**src/rtl/controlador_display_7_seg_if.sv**
```systemverilog
// Display bus: four hex nibbles from the datapath, anode and segment pins to the board.
interface controlador_display_7_seg_if;
    logic [3:0] i_Datos1;
    logic [3:0] i_Datos2;
    logic [3:0] i_Datos3;
    logic [3:0] i_Datos4;
    logic [3:0] o_Anodo;
    logic [6:0] o_Segmentos;

    modport master (
        output i_Datos1, i_Datos2, i_Datos3, i_Datos4,
        input  o_Anodo, o_Segmentos
    );

    modport slave (
        input  i_Datos1, i_Datos2, i_Datos3, i_Datos4,
        output o_Anodo, o_Segmentos
    );
endinterface

```
**src/rtl/controlador_display_7_seg.sv**
```systemverilog
// Time-multiplexed 4-digit common-anode seven-segment driver.
// Each digit stays lit for P_DIV cycles; anodes and segments are active-low.
module controlador_display_7_seg #(
    parameter int unsigned P_DIV = 100000
) (
    input  logic                          i_Clk,
    input  logic                          i_Rst,
    controlador_display_7_seg_if.slave    bus
);

    localparam int unsigned     CNT_W    = (P_DIV > 1) ? $clog2(P_DIV) : 1;
    localparam logic [CNT_W-1:0] CNT_LAST = CNT_W'(P_DIV - 1);

    logic [CNT_W-1:0] cnt_q, cnt_d;
    logic [1:0]       idx_q, idx_d;
    logic [3:0]       anodo_q, anodo_d;
    logic [6:0]       seg_q, seg_d;
    logic [3:0]       nib_c;

    // Hex to active-low {g,f,e,d,c,b,a}
    function automatic logic [6:0] decode(input logic [3:0] v);
        logic [6:0] s;
        case (v)
            4'h0:    s = 7'b1000000;
            4'h1:    s = 7'b1111001;
            4'h2:    s = 7'b0100100;
            4'h3:    s = 7'b0110000;
            4'h4:    s = 7'b0011001;
            4'h5:    s = 7'b0010010;
            4'h6:    s = 7'b0000010;
            4'h7:    s = 7'b1111000;
            4'h8:    s = 7'b0000000;
            4'h9:    s = 7'b0010000;
            4'hA:    s = 7'b0001000;
            4'hB:    s = 7'b0000011;
            4'hC:    s = 7'b1000110;
            4'hD:    s = 7'b0100001;
            4'hE:    s = 7'b0000110;
            default: s = 7'b0001110;
        endcase
        return s;
    endfunction

    // Prescaler, digit select and next output pattern
    always_comb begin
        cnt_d = cnt_q + CNT_W'(1);
        idx_d = idx_q;
        nib_c = bus.i_Datos1;
        if (cnt_q == CNT_LAST) begin
            cnt_d = '0;
            idx_d = idx_q + 2'd1;
        end
        case (idx_q)
            2'd0:    nib_c = bus.i_Datos1;
            2'd1:    nib_c = bus.i_Datos2;
            2'd2:    nib_c = bus.i_Datos3;
            default: nib_c = bus.i_Datos4;
        endcase
        anodo_d = ~(4'b0001 << idx_q);
        seg_d   = decode(nib_c);
    end

    always_ff @(posedge i_Clk or negedge i_Rst) begin
        if (!i_Rst) begin
            cnt_q   <= '0;
            idx_q   <= 2'd0;
            anodo_q <= 4'b1111;
            seg_q   <= 7'b1111111;
        end else begin
            cnt_q   <= cnt_d;
            idx_q   <= idx_d;
            anodo_q <= anodo_d;
            seg_q   <= seg_d;
        end
    end

    assign bus.o_Anodo     = anodo_q;
    assign bus.o_Segmentos = seg_q;

endmodule

```
**src/flat_wrapper.sv**
```systemverilog
// flat-port wrapper written by rule: the top's interface ports become plain ports
module controlador_display_7_seg_flat 
#(
    parameter int unsigned P_DIV = 100000
)
  (i_Clk, i_Rst, bus_i_Datos1, bus_i_Datos2, bus_i_Datos3, bus_i_Datos4, bus_o_Anodo, bus_o_Segmentos);
  controlador_display_7_seg_if bus_i ();
  input  logic i_Clk;
  input  logic i_Rst;
  input wire logic [$bits(bus_i.i_Datos1)-1:0] bus_i_Datos1;
  input wire logic [$bits(bus_i.i_Datos2)-1:0] bus_i_Datos2;
  input wire logic [$bits(bus_i.i_Datos3)-1:0] bus_i_Datos3;
  input wire logic [$bits(bus_i.i_Datos4)-1:0] bus_i_Datos4;
  output wire logic [$bits(bus_i.o_Anodo)-1:0] bus_o_Anodo;
  output wire logic [$bits(bus_i.o_Segmentos)-1:0] bus_o_Segmentos;
  assign bus_i.i_Datos1 = bus_i_Datos1;
  assign bus_i.i_Datos2 = bus_i_Datos2;
  assign bus_i.i_Datos3 = bus_i_Datos3;
  assign bus_i.i_Datos4 = bus_i_Datos4;
  assign bus_o_Anodo = bus_i.o_Anodo;
  assign bus_o_Segmentos = bus_i.o_Segmentos;
  controlador_display_7_seg #(.P_DIV(P_DIV)) u_core (.i_Clk(i_Clk), .i_Rst(i_Rst), .bus(bus_i));
endmodule
```
**config.mk**
```make
export PLATFORM = ihp-sg13g2
export DESIGN_NAME = controlador_display_7_seg_flat
export DESIGN_NICKNAME = d
export VERILOG_FILES = /design/src/rtl/controlador_display_7_seg_if.sv /design/src/rtl/controlador_display_7_seg.sv /design/src/flat_wrapper.sv
export SDC_FILE = /design/constraint.sdc
export NUM_CORES = 1
export LEC_CHECK = 0
export ABC_AREA = 1
export BUFFER_PORTS_ARGS = -buffer_cell sg13g2_buf_2
export CAP_MARGIN = 10
export CORE_UTILIZATION = 58
export CTS_CLUSTER_SIZE = 8
export DETAILED_ROUTE_END_ITERATION = 8
export PLACE_DENSITY_LB_ADDON = 0.08
export SYNTH_ARGS = -nofsm -noshare
export SYNTH_HDL_FRONTEND = slang
export SYNTH_SLANG_ARGS = --single-unit
```
**constraint.sdc**
```tcl
create_clock -name i_Clk -period 3.53 [get_ports i_Clk]
set_input_delay 0.1765 -clock i_Clk [delete_from_list [all_inputs] [get_ports i_Clk]]
set_output_delay 0.1765 -clock i_Clk [all_outputs]
set_load 0.02 [all_outputs]
```
**ihp-sg13g2_excerpts/config.mk**
```make
# Excerpt of ihp-sg13g2/config.mk
# The design's config.mk overrides what is set with ?=.
export DONT_USE_CELLS += \
sg13g2_lgcp_1 \
sg13g2_sighold \
sg13g2_slgcp_1 \
sg13g2_dfrbp_2
export CORE_MARGIN ?= 17.5
export PLACE_DENSITY ?= 0.65
export MIN_ROUTING_LAYER    ?= Metal2
export MAX_ROUTING_LAYER    ?= Metal5
```
**ihp-sg13g2_excerpts/tech.lef**
```lef
# Excerpt of ihp-sg13g2/lef/sg13g2_tech.lef
LAYER Metal1
  TYPE ROUTING ;
  DIRECTION HORIZONTAL ;
  PITCH 0.42 ;
  WIDTH 0.16 ;
END Metal1
LAYER Metal2
  TYPE ROUTING ;
  DIRECTION VERTICAL ;
  PITCH 0.48 ;
  WIDTH 0.20 ;
END Metal2
LAYER Metal3
  TYPE ROUTING ;
  DIRECTION HORIZONTAL ;
  PITCH 0.42 ;
  WIDTH 0.20 ;
END Metal3
LAYER Metal4
  TYPE ROUTING ;
  DIRECTION VERTICAL ;
  PITCH 0.48 ;
  WIDTH 0.20 ;
END Metal4
LAYER Metal5
  TYPE ROUTING ;
  DIRECTION HORIZONTAL ;
  PITCH 0.42 ;
  WIDTH 0.20 ;
END Metal5
# Excerpt of ihp-sg13g2/lef/sg13g2_stdcell.lef
SITE CoreSite
  CLASS CORE ;
  SIZE 0.48 BY 3.78 ;
END CoreSite
```
**ihp-sg13g2_excerpts/setRC.tcl**
```tcl
# Excerpt of ihp-sg13g2/setRC.tcl
# Resistance in kohm and capacitance in pF, per um of wire. Final timing uses extracted values instead.
set_layer_rc -layer Metal2 -resistance 2.53519E-03 -capacitance 1.69121E-04
set_layer_rc -layer Metal3 -resistance 1.54329E-03 -capacitance 1.82832E-04
set_layer_rc -layer Metal4 -resistance 6.31424E-04 -capacitance 1.66454E-04
set_layer_rc -layer Metal5 -resistance 6.84051E-04 -capacitance 8.57431E-05
set_wire_rc -signal -resistance 2.07259E-03 -capacitance 1.73072E-04
set_wire_rc -clock -resistance 2.48603E-03 -capacitance 1.44812E-04
```
**ihp-sg13g2_excerpts/cells.lib**
```liberty
/* Excerpt of the cell library that the flow read, with its values unchanged. It holds, for a
   selection of cell families, the type with the most instances after synthesis (run 1). It also
   covers part of the worst setup path after layout (run 1). Some of that path's arcs have their
   delay table, in full. Everything else is left out. */
/* ihp-sg13g2/lib/sg13g2_stdcell_typ_1p20V_25C.lib */
library (sg13g2_stdcell_typ_1p20V_25C) {
  delay_model : table_lookup;
  capacitive_load_unit (1,pf);
  leakage_power_unit : "1pW";
  time_unit : "1ns";
  voltage_unit : "1V";
  nom_temperature : 25;
  nom_voltage : 1.2;
  operating_conditions (sg13g2_stdcell_typ_1p20V_25C) {
    process : 1;
    temperature : 25;
    voltage : 1.2;
  }
  lu_table_template (TIMING_DELAY_7x7ds1) {
    variable_1 : input_net_transition;
    variable_2 : total_output_net_capacitance;
  }
  cell (sg13g2_dfrbpq_1) {
    area : 48.9888;
    cell_leakage_power : 510.516;
    pin (Q) {
      direction : "output";
      function : "IQ";
    }
    pin (CLK) {
      direction : "input";
      capacitance : 0.00276968;
    }
    pin (D) {
      direction : "input";
      capacitance : 0.00141962;
    }
    pin (RESET_B) {
      direction : "input";
      capacitance : 0.00508666;
    }
    ff (IQ,IQN) {
      clear : "RESET_B'";
      clocked_on : "CLK";
      next_state : "D";
    }
  }
  cell (sg13g2_inv_1) {
    area : 5.4432;
    cell_leakage_power : 63.0032;
    pin (Y) {
      direction : "output";
      function : "!(A)";
    }
    pin (A) {
      direction : "input";
      capacitance : 0.00286745;
    }
  }
  cell (sg13g2_nand2_1) {
    area : 7.2576;
    cell_leakage_power : 81.2456;
    pin (Y) {
      direction : "output";
      function : "!(A*B)";
    }
    pin (A) {
      direction : "input";
      capacitance : 0.00288593;
    }
    pin (B) {
      direction : "input";
      capacitance : 0.00297812;
    }
  }
  cell (sg13g2_nand2_2) {
    area : 10.8864;
    pin (Y) {
      direction : "output";
      function : "!(A*B)";
      timing () {
        related_pin : "B";
        timing_sense : negative_unate;
        timing_type : combinational;
        cell_fall (TIMING_DELAY_7x7ds1) {
          index_1 ("0.0186, 0.0966, 0.174, 0.3294, 0.6408, 1.263, 2.5074");
          index_2 ("0.001, 0.0468, 0.078, 0.1296, 0.216, 0.36, 0.6");
          values ( \
            "0.0335398, 0.133185, 0.199677, 0.309473, 0.493418, 0.799786, 1.31017", \
            "0.0573555, 0.170153, 0.237361, 0.347459, 0.53152, 0.838136, 1.34871", \
            "0.0707263, 0.201703, 0.271956, 0.383336, 0.567648, 0.874229, 1.38559", \
            "0.0874377, 0.253501, 0.332187, 0.450887, 0.638709, 0.946017, 1.45676", \
            "0.109149, 0.33448, 0.431088, 0.567201, 0.771483, 1.08904, 1.60204", \
            "0.141235, 0.454795, 0.580609, 0.752435, 0.993675, 1.34648, 1.8855", \
            "0.190172, 0.620193, 0.797667, 1.02807, 1.33693, 1.76615, 2.37824" \
          );
        }
      }
    }
    pin (A) {
      direction : "input";
      capacitance : 0.00559162;
    }
    pin (B) {
      direction : "input";
      capacitance : 0.00571313;
    }
  }
  cell (sg13g2_nor2_1) {
    area : 7.2576;
    cell_leakage_power : 82.9235;
    pin (Y) {
      direction : "output";
      function : "!(A+B)";
    }
    pin (A) {
      direction : "input";
      capacitance : 0.00304068;
    }
    pin (B) {
      direction : "input";
      capacitance : 0.00291906;
    }
  }
  cell (sg13g2_nor2b_2) {
    area : 12.7008;
    pin (Y) {
      direction : "output";
      function : "!(A+!B_N)";
      timing () {
        related_pin : "B_N";
        timing_sense : positive_unate;
        timing_type : combinational;
        cell_rise (TIMING_DELAY_7x7ds1) {
          index_1 ("0.0186, 0.0966, 0.174, 0.3294, 0.6408, 1.263, 2.5074");
          index_2 ("0.001, 0.0468, 0.078, 0.1296, 0.216, 0.36, 0.6");
          values ( \
            "0.0785573, 0.213982, 0.30378, 0.452294, 0.700361, 1.11411, 1.80351", \
            "0.116584, 0.252127, 0.34221, 0.490906, 0.739416, 1.15316, 1.84362", \
            "0.14183, 0.278166, 0.368214, 0.51686, 0.765546, 1.17908, 1.86885", \
            "0.178896, 0.316831, 0.406917, 0.555457, 0.803968, 1.21797, 1.90772", \
            "0.230183, 0.372619, 0.462722, 0.611102, 0.859727, 1.27363, 1.96328", \
            "0.299348, 0.451771, 0.541562, 0.690273, 0.938432, 1.35275, 2.04218", \
            "0.39223, 0.563752, 0.653312, 0.801278, 1.05065, 1.46385, 2.15312" \
          );
        }
      }
    }
    pin (A) {
      direction : "input";
      capacitance : 0.00567165;
    }
    pin (B_N) {
      direction : "input";
      capacitance : 0.00268047;
    }
  }
  cell (sg13g2_o21ai_1) {
    area : 9.072;
    cell_leakage_power : 126.64;
    pin (Y) {
      direction : "output";
      function : "!((A1+A2)*B1)";
    }
    pin (A1) {
      direction : "input";
      capacitance : 0.00337155;
    }
    pin (A2) {
      direction : "input";
      capacitance : 0.0033406;
    }
    pin (B1) {
      direction : "input";
      capacitance : 0.00320963;
    }
  }
}
```
## The excerpt's cells in the synthesized netlist (run 1)

Cells by type:

| library cell | number | total area (sq um) |
|---|---|---|
| inv_1 | 31 | 168.7 |
| dfrbpq_1 | 30 | 1469.7 |
| nand2_1 | 17 | 123.4 |
| nor2_1 | 16 | 116.1 |
| o21ai_1 | 7 | 63.5 |
| nand2_2 | 2 | 21.8 |
| nor2b_2 | 1 | 12.7 |
| other types (16) | 49 | 551.4 |
| total | 153 | 2527.2 |

## Slew, load and delay along the final worst setup path (run 1)

With extracted wires. A load is pins plus wire; the timer also models wire resistance, so a delay can differ from the table's value at that load.

| start of the path | value |
|---|---|
| path type | register -> register |
| launch clock arrival | 0.2173 ns |

Arc by arc:

| library cell | pins | transitions | wire delay to the input (ns) | input transition (ns) | fanout | output load (pF) | cell delay (ns) |
|---|---|---|---|---|---|---|---|
| dfrbpq_1 | CLK->Q | rise->rise | 0.0000 | 0.0446 | 3 | 0.0165 | 0.2140 |
| nand2_2 | B->Y | rise->fall | 0.0001 | 0.0749 | 3 | 0.0162 | 0.0869 |
| nor3_2 | C->Y | fall->rise | 0.0002 | 0.0649 | 7 | 0.0303 | 0.1945 |
| nand4_1 | A->Y | rise->fall | 0.0006 | 0.2190 | 3 | 0.0128 | 0.2207 |
| nor3_2 | C->Y | fall->rise | 0.0001 | 0.1982 | 4 | 0.0143 | 0.1554 |
| nand4_1 | A->Y | rise->fall | 0.0001 | 0.1422 | 4 | 0.0204 | 0.2629 |
| nor3_2 | C->Y | fall->rise | 0.0002 | 0.2582 | 4 | 0.0187 | 0.1914 |
| nand2_2 | A->Y | rise->fall | 0.0002 | 0.1752 | 2 | 0.0087 | 0.0852 |
| nand2b_2 | B->Y | fall->rise | 0.0001 | 0.0619 | 1 | 0.0038 | 0.0353 |
| nor2b_2 | B_N->Y | rise->rise | 0.0000 | 0.0272 | 1 | 0.0024 | 0.0869 |

| end of the path | value |
|---|---|
| arrival | 1.7522 ns |
| data required time | 3.6391 ns |
| slack | 1.8869 ns |

==> results of run 1 <==
cell usage after synthesis (2+ instances only):
| library cell | number |
|---|---|
| xnor2_1 | 4 |
| a22oi_1 | 6 |
| nor3_1 | 7 |
| nand2_1 | 17 |
| nor2b_1 | 5 |
| dfrbpq_1 | 30 |
| nor4_1 | 2 |
| a21oi_1 | 4 |
| nor3_2 | 3 |
| nand4_1 | 5 |
| inv_1 | 31 |
| nor2_1 | 16 |
| nand3_1 | 3 |
| o21ai_1 | 7 |
| nand2_2 | 2 |
| xor2_1 | 4 |
per-layer routing:
layer	GRT usage, %	up-vias
Metal5	0	-
Metal4	0	0
Metal3	8.71	26
Metal2	14.9	456
Metal1	-	601
per-stage QoR:
step	setup slack (ns)	instances	instance area, um^2	utilization (%)	hold slack [ns]
3_5_place_dp	1.89	185	2810	67.0	0.273
4_1_cts	1.88	196	2900	69.2	0.139
2_1_floorplan	2.09	153	2530	-	0.258
3_3_place_gp	1.97	185	2810	67.0	0.268
6_report	1.89	196	2900	69.2	0.147
5_1_grt	1.68	196	2900	69.2	0.120
layout make-up:
class / count / area [um^2]
clock buffer: 9 / 81.6
multi-input combinational: 92 / 889
inverter: 31 / 169
timing repair buffer: 32 / 283
sequential: 30 / 1470
clock inverter: 2 / 10.9
fill: 200 / 1290
kinds of logic after synthesis:
kind of cell	count (synthesis)	share of synthesized area, %
simple gates	65	23.0
buf+inv	31	6.68
flops	30	58.2
compound gates	19	7.60
xor+xnor	8	4.59
worst reg2reg max path, stage by stage (launching register included):
cell and delay, ns:
dfrbpq_1 0.21, nand2_2 0.09, nor3_2 0.19, nand4_1 0.22
nor3_2 0.16, nand4_1 0.26, nor3_2 0.19, nand2_2 0.09
nand2b_2 0.04, nor2b_2 0.09
worst max-delay path by stage:
stage                          startpoint          endpoint  slack, ns  cells after the start
final                     u_core.cnt_q[0]  u_core.cnt_q[16]       1.89                      9
after global routing      u_core.cnt_q[0]  u_core.cnt_q[16]       1.68                      9
after CTS                 u_core.cnt_q[0]  u_core.cnt_q[16]       1.88                      9
after detailed placement  u_core.cnt_q[0]  u_core.cnt_q[16]       1.89                      9
after global placement    u_core.cnt_q[0]  u_core.cnt_q[16]       1.97                      9
after floorplan           u_core.cnt_q[0]  u_core.cnt_q[16]       2.09                      9
flip-flops by register name (all words and copies together) (netlist names):
register	count
u_core.cnt_q	17
u_core.bus.o_Segmentos	7
u_core.bus.o_Anodo	4
u_core.idx_q	2
power by group through the flow:
stage	clock [mW]	combinational [mW]	sequential (mW)
2_1_floorplan	0	0.0148	0.462
3_3_place_gp	0	0.0322	0.462
3_5_place_dp	0	0.0330	0.462
4_1_cts	0.131	0.0330	0.455
5_1_grt	0.144	0.0361	0.455
6_report	0.127	0.0327	0.455
==> results by group, run 1 <==
Placed design
  – DP HPWL: 3.01 mm
  – IO buf count: 28
  – Final Wtd Congestion: 0.567

Yosys
  – Synthesized area per cell: 16.5 um^2
  – Seq/Total Area, Yosys: 58.2%
  – Synth area leaders: dfrbpq_1 (58%), inv_1 (6.7%), nand2_1 (4.9%)
  – Synthesized net count: 171
  – Top cell type's share of synthesized area: 58.2%
  – Netlist cell types: 23
  – Netlist Area Pre-Place: 2530 um^2
  – Yosys top cell by area: dfrbpq_1
  – Synthesis Warnings: 1
  – Cells after synthesis: 153
  – Main synth FF type: dfrbpq_1
  – Yosys reg bits: 30

Finish
  – Most frequent cells in the layout: buf_2 (37), inv_1 (33), dfrbpq_1 (30)
  – Share of cells above drive strength 1: 22.4%
  – Synth-to-Final Area Change: 14.9%
  – Nets: 214
  – Commonest non-fill, non-tap cell in the layout: buf_2
  – Ant diodes: 0

Clocking
  – Post-cts resize count: 0
  – Worst skew pair latency: 0.23 ns
  – Clock buffer count from CTS: 9
  – H-tree levels: 3
  – Buffer depth of the longest clock path: 2
  – Clk sinks: 30
  – Clock root buffer: buf_2
  – Setup Buffers After CTS: 0
  – TritonCTS clock tree: built
  – Clock-pin slew on the worst setup and hold paths: 0.05 ns
  – Cts hold-fix bufs: 0

Die
  – Initial Util: 60.3%
  – # rows: 17
  – Chip Height: 101 um
  – Tap Count: 0
  – IO Pins: 29
  – Die width: 101 um
  – Die area: 10,200 um^2
  – CORE AREA: 4190 um^2

Routing
  – Avg Vias per Cell: 5.53
  – Metal3 Wirelength: 1.68 mm
  – Metal2 WL: 2.07 mm
  – # DRC: 0
  – Top Metal Used: Metal4
  – Via count: 1,083
  – Metal4 WL: 96 um
  – Initial DRC Count: 57
  – Antenna viol nets, final: 0
  – TritonRoute pass-1 iters: 4
  – Per-cell routed wire length: 19.6 um
  – Routed wire length: 3.84 mm

Worst hold path
  – Worst hold path type: input pin to async pin

STA
  – Period utilization: 46.5%
  – Max Slew Vio Count: 0
  – Worst Clk Skew: 0.00893 ns
  – Final Hold Viols: 0
  – Worst Tran Pin Value: 0.319 ns
  – Post-route minimum period: 1.64 ns
  – Max Freq: 0.609 GHz
  – Worst slew margin: 87.3%
  – Max-fanout violation count: 0
  – Final setup viols: 0
  – Setup TNS Final: 0 ns
  – RSZ-0062 raised after global routing: no

Worst setup path
  – CP endpoint kind: flop
  – CP max-delay cell: nand4_1
  – WP buf/inv: 0
  – Setup CP Type: flop to flop
  – Reg2reg setup slack: 1.89 ns
  – Critical Path RT: 3.64 ns
  – CP delay by family, top: simple AND/OR/NAND/NOR gates
  – Largest stage delay, worst path: 0.26 ns
  – CP cell instances: nand2_2, nor3_2, nand4_1, nor3_2, nand4_1, nor3_2, nand2_2, nand2b_2, nor2b_2
  – RR Startpoint: u_core.cnt_q[0]
  – Startpoint Class: flop
  – Cell repeated most along the worst path: nor3_2
  – Crit Path Max Fanout: 7
  – Critical R2R Capture: u_core.cnt_q[16]
  – Worst endpoint data arrival time: 1.75 ns
  – Worst-case reg-to-reg path depth: 9

Power and ir drop
  – Sw Ratio: 15.5%
  – Seq pwr share: 74.1%
  – Power Density: 212 nW/um^2
  – P_leak: 95.8 nW
  – Sw Pwr: 0.0952 mW
  – P_int: 0.520 mW
  – Worst VDD drop: 2.36 mV
  – Comb pwr share: 5.3%
  – Power Total: 0.615 mW
  – Part of the power in the clock network: 20.6%

GRT
  – Vias in the first global route: 1,079
  – Global-route wire length before repair: 6.40 mm
  – Antenna violations before repair: 0
  – Total Routing Usage GR: 5.69%
  – GRT overflow: 0
  – Largest net degree at the start of global routing: 9

Flow run
  – Maxcap violations: 0

Run status
  – Status: finished, final reports clean
(Power assumes the default switching activity.)
==> run 2: changes to the inputs <==
--- a/config.mk
+++ b/config.mk
@@ -5,10 +5,10 @@
 export SDC_FILE = /design/constraint.sdc
 export NUM_CORES = 1
 export LEC_CHECK = 0
-export ABC_AREA = 1
+export ABC_AREA = 0
 export BUFFER_PORTS_ARGS = -buffer_cell sg13g2_buf_2
 export CAP_MARGIN = 10
-export CORE_UTILIZATION = 58
+export CORE_UTILIZATION = 55
 export CTS_CLUSTER_SIZE = 8
 export DETAILED_ROUTE_END_ITERATION = 8
 export PLACE_DENSITY_LB_ADDON = 0.08
==> constraint.sdc (replaced) <==
create_clock -name i_Clk -period 1.52 [get_ports i_Clk]
set_input_delay 0.076 -clock i_Clk [delete_from_list [all_inputs] [get_ports i_Clk]]
set_output_delay 0.076 -clock i_Clk [all_outputs]
set_load 0.02 [all_outputs]
==> results by group, run 2 <==
Run status
  – Status: finished, final reports clean (unchanged)

Clocking
  – Worst skew pair latency: 0.22 ns (was 0.23 ns)
  – TritonCTS clock tree: built (unchanged)
  – Clock-pin slew on the worst setup and hold paths: 0.05 ns (about the same)
  – Buffer depth of the longest clock path: 2 (unchanged)
  – Post-cts resize count: 0 (unchanged)
  – Cts hold-fix bufs: 0 (unchanged)
  – Clk sinks: 30 (unchanged)
  – Setup Buffers After CTS: 0 (unchanged)
  – Clock buffer count from CTS: 9 (unchanged)
  – Clock root buffer: buf_2 (unchanged)
  – H-tree levels: 3 (unchanged)

Die
  – # rows: 17 (unchanged)
  – CORE AREA: 4410 um^2 (was 4190 um^2)
  – Die area: 10,800 um^2 (was 10,200 um^2)
  – Tap Count: 0 (unchanged)
  – IO Pins: 29 (unchanged)
  – Chip Height: 104 um (was 101 um)
  – Initial Util: 59.5% (was 60.3%)
  – Die width: 104 um (was 101 um)

Routing
  – # DRC: 0 (unchanged)
  – Metal2 WL: 2.24 mm (was 2.07 mm)
  – Routed wire length: 4.08 mm (was 3.84 mm)
  – Per-cell routed wire length: 22.4 um (was 19.6 um)
  – TritonRoute pass-1 iters: 4 (unchanged)
  – Via count: 1,037 (was 1,083)
  – Avg Vias per Cell: 5.70 (was 5.53)
  – Metal3 Wirelength: 1.75 mm (was 1.68 mm)
  – Antenna viol nets, final: 0 (unchanged)
  – Top Metal Used: Metal4 (unchanged)
  – Metal4 WL: 86 um (was 96 um)
  – Initial DRC Count: 88 (was 57)

GRT
  – Global-route wire length before repair: 6.92 mm (was 6.40 mm)
  – Vias in the first global route: 1,110 (was 1,079)
  – Largest net degree at the start of global routing: 9 (unchanged)
  – GRT overflow: 0 (unchanged)
  – Antenna violations before repair: 0 (unchanged)
  – Total Routing Usage GR: 5.97% (was 5.69%)

Finish
  – Most frequent cells in the layout: buf_2 (38), dfrbpq_1 (30), inv_1 (18) (was buf_2 (37), inv_1 (33), dfrbpq_1 (30))
  – Biggest register: u_core.cnt_q (unchanged)
  – Commonest non-fill, non-tap cell in the layout: buf_2 (unchanged)
  – Register Area: 1470 um^2 (unchanged)
  – Nets: 200 (was 214)
  – Synth-to-Final Area Change: 13.4% (was 14.9%)
  – Share of cells above drive strength 1: 23.1% (was 22.4%)
  – Area of the multi-input gates: 1010 um^2 (was 889 um^2)
  – Ant diodes: 0 (unchanged)
  – Max FFs per register: 17 (unchanged)
  – Fill cells: 224 (was 200)

Yosys
  – XOR/XNOR Fraction of Synth Area: 9.41% (was 4.59%)
  – Seq/Total Area, Yosys: 56.0% (was 58.2%)
  – Top cell type's share of synthesized area: 56.0% (was 58.2%)
  – Compound-gate portion of the synthesized area: 2.56% (was 7.60%)
  – Netlist cell types: 27 (was 23)
  – Synthesis Warnings: 1 (unchanged)
  – Largest family of logic cells by synthesized area: simple AND/OR/NAND/NOR gates (unchanged)
  – Synthesized area per cell: 19.2 um^2 (was 16.5 um^2)
  – Yosys top cell by area: dfrbpq_1 (unchanged)
  – Top-count cell post-synth: dfrbpq_1 (was inv_1)
  – Synthesized net count: 155 (was 171)
  – Netlist Area Pre-Place: 2620 um^2 (was 2530 um^2)
  – Commonest cells in the netlist: dfrbpq_1 (30), inv_1 (16), nor2_1 (14) (was inv_1 (31), dfrbpq_1 (30), nand2_1 (17))
  – Yosys reg bits: 30 (unchanged)
  – Cells after synthesis: 137 (was 153)
  – Synth area leaders: dfrbpq_1 (56%), xnor2_1 (7.2%), mux4_1 (5.8%) (was dfrbpq_1 (58%), inv_1 (6.7%), nand2_1 (4.9%))
  – Post-synthesis mux area share: 6.50% (was 0%)
  – Simple-Gate Fraction of Synth Area: 19.8% (was 23.0%)
  – Main synth FF type: dfrbpq_1 (unchanged)

Worst setup path
  – Crit Path Max Fanout: 8 (was 7)
  – Worst endpoint data arrival time: 1.28 ns (was 1.75 ns)
  – CP cell instances: mux4_1, nand2b_1, a21oi_1, nor3_1 (was nand2_2, nor3_2, nand4_1, nor3_2, nand4_1, nor3_2, nand2_2, nand2b_2, nor2b_2)
  – Critical Path RT: 1.59 ns (was 3.64 ns)
  – CP delay by family, top: multiplexers (was simple AND/OR/NAND/NOR gates)
  – WP buf/inv: 0 (unchanged)
  – Largest stage delay, worst path: 0.37 ns (was 0.26 ns)
  – CP endpoint kind: flop (unchanged)
  – CP max-delay cell: mux4_1 (was nand4_1)
  – Setup CP Type: flop to flop (unchanged)
  – Startpoint Class: flop (unchanged)

STA
  – Post-route minimum period: 1.21 ns (was 1.64 ns)
  – Max Slew Vio Count: 0 (unchanged)
  – Final Hold Viols: 0 (unchanged)
  – Final setup viols: 0 (unchanged)
  – Worst slew margin: 88.9% (was 87.3%)
  – Max Freq: 0.827 GHz (was 0.609 GHz)
  – Worst Tran Pin Value: 0.278 ns (was 0.319 ns)
  – Worst Clk Skew: 0.00659 ns (was 0.00893 ns)
  – Max-fanout violation count: 0 (unchanged)
  – Final worst slack: 0.311 ns (was 1.89 ns)
  – RSZ-0062 raised after global routing: no (unchanged)
  – Setup TNS Final: 0 ns (unchanged)
  – Period utilization: 79.5% (was 46.5%)

Power and ir drop
  – Worst VDD drop: 5.59 mV (was 2.36 mV)
  – Power Density: 478 nW/um^2 (was 212 nW/um^2)
  – P_leak: 104 nW (was 95.8 nW)

Worst hold path
  – Worst hold path type: input pin to async pin (unchanged)

Placed design
  – Final Wtd Congestion: 0.632 (was 0.567)
  – DP HPWL: 3.25 mm (was 3.01 mm)
  – Post-place setup slack: 0.333 ns (was 1.89 ns)
  – IO buf count: 28 (unchanged)

Flow run
  – Maxcap violations: 0 (unchanged)
-- run 2: changes by cell type after synthesis, sizes merged, moves of 3 or more --
cell / change
mux4: +4
nor3: -5
buf: +3
o21ai: -5
xnor2: +9
inv: -15
nand2b: +3
a22oi: -4
nand2: -6
-- run 2: path summary, 6_finish.rpt --
check	end	from	slack, ns	cells past startpoint
min in group i_Clk	u_core.bus.o_Segmentos[4]	bus_i_Datos3[0]	0.25	3
worst max-delay path	u_core.bus.o_Segmentos[0]	u_core.idx_q[1]	0.31	4
worst min register to register	u_core.cnt_q[3]	u_core.cnt_q[3]	0.29	1
worst max register to register	u_core.bus.o_Segmentos[0]	u_core.idx_q[1]	0.31	4
worst min-delay path	u_core.idx_q[1]	i_Rst	0.09	1
max in group asynchronous	u_core.cnt_q[15]	i_Rst	1.01	3
-- run 2: cell type report --
cell class              instances  share of cell area (%)
inverters                      16                    2.93
repair buffers                 37                    10.8
clock inverters                 2                   0.366
clock buffers                   9                    2.74
flip-flops and latches         30                    49.4
multi-input cells              88                    33.8
-- run 2: logic make-up (layout without fill, tap and decap cells) --
family / after synthesis / in the layout
buf+inv: 19 / 64
flops: 30 / 30
compound gates: 7 / 7
mux: 5 / 5
simple gates: 59 / 59
xor+xnor: 17 / 17
-- run 2: report_power, final --
group          switching [mW]  total (mW)  internal (mW)
Clock                   0.165       0.285          0.120
Sequential            0.00209        1.06           1.05
Combinational          0.0448      0.0810         0.0362
-- run 2: metrics by stage --
stage | total power, mW | cells | instance area (um^2) | util (%) | hold slack, ns
global route | 1.48 | 182 | 2980 | 67.5 | 0.0658
detailed placement | 1.15 | 171 | 2880 | 65.4 | 0.277
CTS | 1.43 | 182 | 2980 | 67.5 | 0.0864
finish | 1.42 | 182 | 2980 | 67.5 | 0.0896
floorplan | 1.11 | 137 | 2620 | - | 0.173
global placement | 1.15 | 171 | 2880 | 65.4 | 0.272
-- run 2: metal layers --
| metal | GRT usage [%] | up-vias |
|---|---|---|
| Metal5 | 0 | - |
| Metal4 | 0 | 0 |
| Metal3 | 9.19 | 15 |
| Metal2 | 15.5 | 461 |
| Metal1 | - | 561 |
==> run 3: changes to the inputs <==
--- a/config.mk
+++ b/config.mk
@@ -8,7 +8,7 @@
 export ABC_AREA = 0
 export BUFFER_PORTS_ARGS = -buffer_cell sg13g2_buf_2
 export CAP_MARGIN = 10
-export CORE_UTILIZATION = 55
+export CORE_UTILIZATION = 49
 export CTS_CLUSTER_SIZE = 8
 export DETAILED_ROUTE_END_ITERATION = 8
 export PLACE_DENSITY_LB_ADDON = 0.08
==> constraint.sdc (replaced) <==
create_clock -name i_Clk -period 1.1 [get_ports i_Clk]
set_input_delay 0.055 -clock i_Clk [delete_from_list [all_inputs] [get_ports i_Clk]]
set_output_delay 0.055 -clock i_Clk [all_outputs]
set_load 0.02 [all_outputs]
==> results by group, run 3 (synthesis gave the netlist of run 2 again) <==
Flow run
  – Maxcap violations: 0 (unchanged)

STA
  – Setup TNS Final: 0 ns (unchanged)
  – Max Freq: 0.922 GHz (was 0.827 GHz)
  – Max Slew Vio Count: 0 (unchanged)
  – Final setup viols: 0 (unchanged)
  – Worst slew margin: 91.0% (was 88.9%)
  – Period utilization: 98.6% (was 79.5%)
  – Final worst slack: 0.0153 ns (was 0.311 ns)
  – Max-fanout violation count: 0 (unchanged)
  – RSZ-0062 raised after global routing: yes (was no)
  – Post-route minimum period: 1.08 ns (was 1.21 ns)
  – Final Hold Viols: 0 (unchanged)
  – Worst Clk Skew: 0.00644 ns (was 0.00659 ns)
  – Worst hold margin: 0.0937 ns (was 0.0896 ns)
  – Worst Tran Pin Value: 0.226 ns (was 0.278 ns)

Power and ir drop
  – Power Density: 687 nW/um^2 (was 478 nW/um^2)
  – Power Total: 2.20 mW (was 1.42 mW)
  – P_leak: 124 nW (was 104 nW)
  – Worst VDD drop: 5.18 mV (was 5.59 mV)

Routing
  – Antenna viol nets, final: 0 (unchanged)
  – Per-cell routed wire length: 20.6 um (was 22.4 um)
  – Routed wire length: 4.16 mm (was 4.08 mm)
  – # DRC: 0 (unchanged)
  – Initial DRC Count: 34 (was 88)
  – TritonRoute pass-1 iters: 4 (unchanged)
  – Via count: 1,084 (was 1,037)
  – Avg Vias per Cell: 5.37 (was 5.70)

GRT
  – Global-route wire length before repair: 6.57 mm (was 6.92 mm)
  – Antenna violations before repair: 0 (unchanged)
  – Total Routing Usage GR: 5.14% (was 5.97%)
  – Largest net degree at the start of global routing: 9 (unchanged)
  – Vias in the first global route: 1,097 (was 1,110)
  – GRT overflow: 0 (unchanged)

Finish
  – Synth-to-Final Area Change: 22.2% (was 13.4%)
  – Nets: 215 (was 200)
  – Ant diodes: 0 (unchanged)
  – Biggest register: u_core.cnt_q (unchanged)
  – Commonest non-fill, non-tap cell in the layout: buf_2 (unchanged)
  – Register Area: 1480 um^2 (was 1470 um^2)
  – Max FFs per register: 17 (unchanged)
  – Finished Layout Cells: 202 (was 182)
  – Fin util: 65.0% (was 67.5%)
  – Most frequent cells in the layout: buf_2 (30), buf_1 (26), dfrbpq_1 (25) (was buf_2 (38), dfrbpq_1 (30), inv_1 (18))
  – Share of cells above drive strength 1: 25.7% (was 23.1%)
  – Post-route cell area: 3210 um^2 (was 2980 um^2)
  – Area of the multi-input gates: 1020 um^2 (was 1010 um^2)
  – Fill cells: 255 (was 224)

Die
  – Initial Util: 53.2% (was 59.5%)
  – Die area: 11,700 um^2 (was 10,800 um^2)
  – Die width: 108 um (was 104 um)
  – CORE AREA: 4930 um^2 (was 4410 um^2)
  – Chip Height: 108 um (was 104 um)
  – Tap Count: 0 (unchanged)
  – # rows: 18 (was 17)
  – IO Pins: 29 (unchanged)

Clocking
  – Clock root buffer: buf_4 (was buf_2)
  – TritonCTS clock tree: built (unchanged)
  – Worst skew pair latency: 0.21 ns (was 0.22 ns)
  – Clk sinks: 30 (unchanged)
  – Clock-pin slew on the worst setup and hold paths: 0.04 ns (was 0.05 ns)
  – Cts hold-fix bufs: 0 (unchanged)
  – H-tree levels: 3 (unchanged)
  – Clock buffer count from CTS: 9 (unchanged)
  – Buffer depth of the longest clock path: 2 (unchanged)

Placed design
  – Post-place setup slack: 0.000576 ns (was 0.333 ns)
  – Dpl cells: 180 (was 171)
  – IO buf count: 28 (unchanged)
  – DP HPWL: 3.10 mm (was 3.25 mm)
  – Final Wtd Congestion: 0.588 (was 0.632)
  – DP Area: 2960 um^2 (was 2880 um^2)

Worst setup path
  – Largest stage delay, worst path: 0.21 ns (was 0.37 ns)
  – Setup CP Type: flop to flop (unchanged)
  – CP cell instances: nand4_1, nor3_2, nor2b_2, nand3_1, xnor2_1 (was mux4_1, nand2b_1, a21oi_1, nor3_1)
  – CP delay by family, top: simple AND/OR/NAND/NOR gates (was multiplexers)
  – Critical R2R Capture: u_core.cnt_q[13] (was u_core.bus.o_Segmentos[0])
  – Startpoint Class: flop (unchanged)
  – Worst endpoint data arrival time: 1.18 ns (was 1.28 ns)
  – Crit Path Max Fanout: 3 (was 8)
  – CP max-delay cell: dfrbpq_2 (was mux4_1)
  – RR Startpoint: u_core.cnt_q[4] (was u_core.idx_q[1])
  – Critical Path RT: 1.19 ns (was 1.59 ns)
  – Worst-case reg-to-reg path depth: 5 (was 4)
  – Reg2reg setup slack: 0.02 ns (was 0.31 ns)
  – WP buf/inv: 0 (unchanged)
  – CP endpoint kind: flop (unchanged)

Worst hold path
  – Worst hold path type: input pin to async pin (unchanged)

Run status
  – Status: finished, final reports clean (unchanged)
[run 3: power breakdown]
part | internal [mW] | total [mW] | switching (mW)
combinational | 0.0534 | 0.115 | 0.0616
sequential | 1.46 | 1.46 | 0.00258
clock | 0.355 | 0.623 | 0.268
[run 3: layer usage]
| metal | GRT usage [%] | routed length, um | up-vias |
|---|---|---|---|
| Metal3 | 8.32 | 1790 | 23 |
| Metal1 | - | - | 599 |
| Metal4 | 0 | 85 | 0 |
| Metal5 | 0 | 0 | - |
| Metal2 | 12.8 | 2290 | 462 |
[run 3: final cells by class]
class                   count  share of cell area [%]
multi-input cells          88                    31.9
clock buffers              14                    5.21
flip-flops and latches     30                    46.1
clock inverters             2                   0.340
inverters                  16                    2.72
repair buffers             52                    13.7
[run 3: worst max-delay path by stage]
stage / to / slack, ns / depth (start not counted) / startpoint
floorplan: u_core.idx_q[1] / 0.002 / 6 / u_core.cnt_q[2]
global placement: u_core.cnt_q[13] / 0.03 / 6 / u_core.cnt_q[2]
detailed placement: u_core.bus.o_Segmentos[0] / 0.0006 / 5 / u_core.idx_q[1]
CTS: u_core.cnt_q[13] / 0.01 / 6 / u_core.cnt_q[2]
global route: u_core.cnt_q[13] / -0.05 / 5 / u_core.cnt_q[6]
finish: u_core.cnt_q[13] / 0.02 / 5 / u_core.cnt_q[4]
[run 3: repair_timing]
item,in CTS,in global routing
setup buffers,0,6
setup endpoints to repair,1,9
resized for setup,1,5
pin swaps,0,4
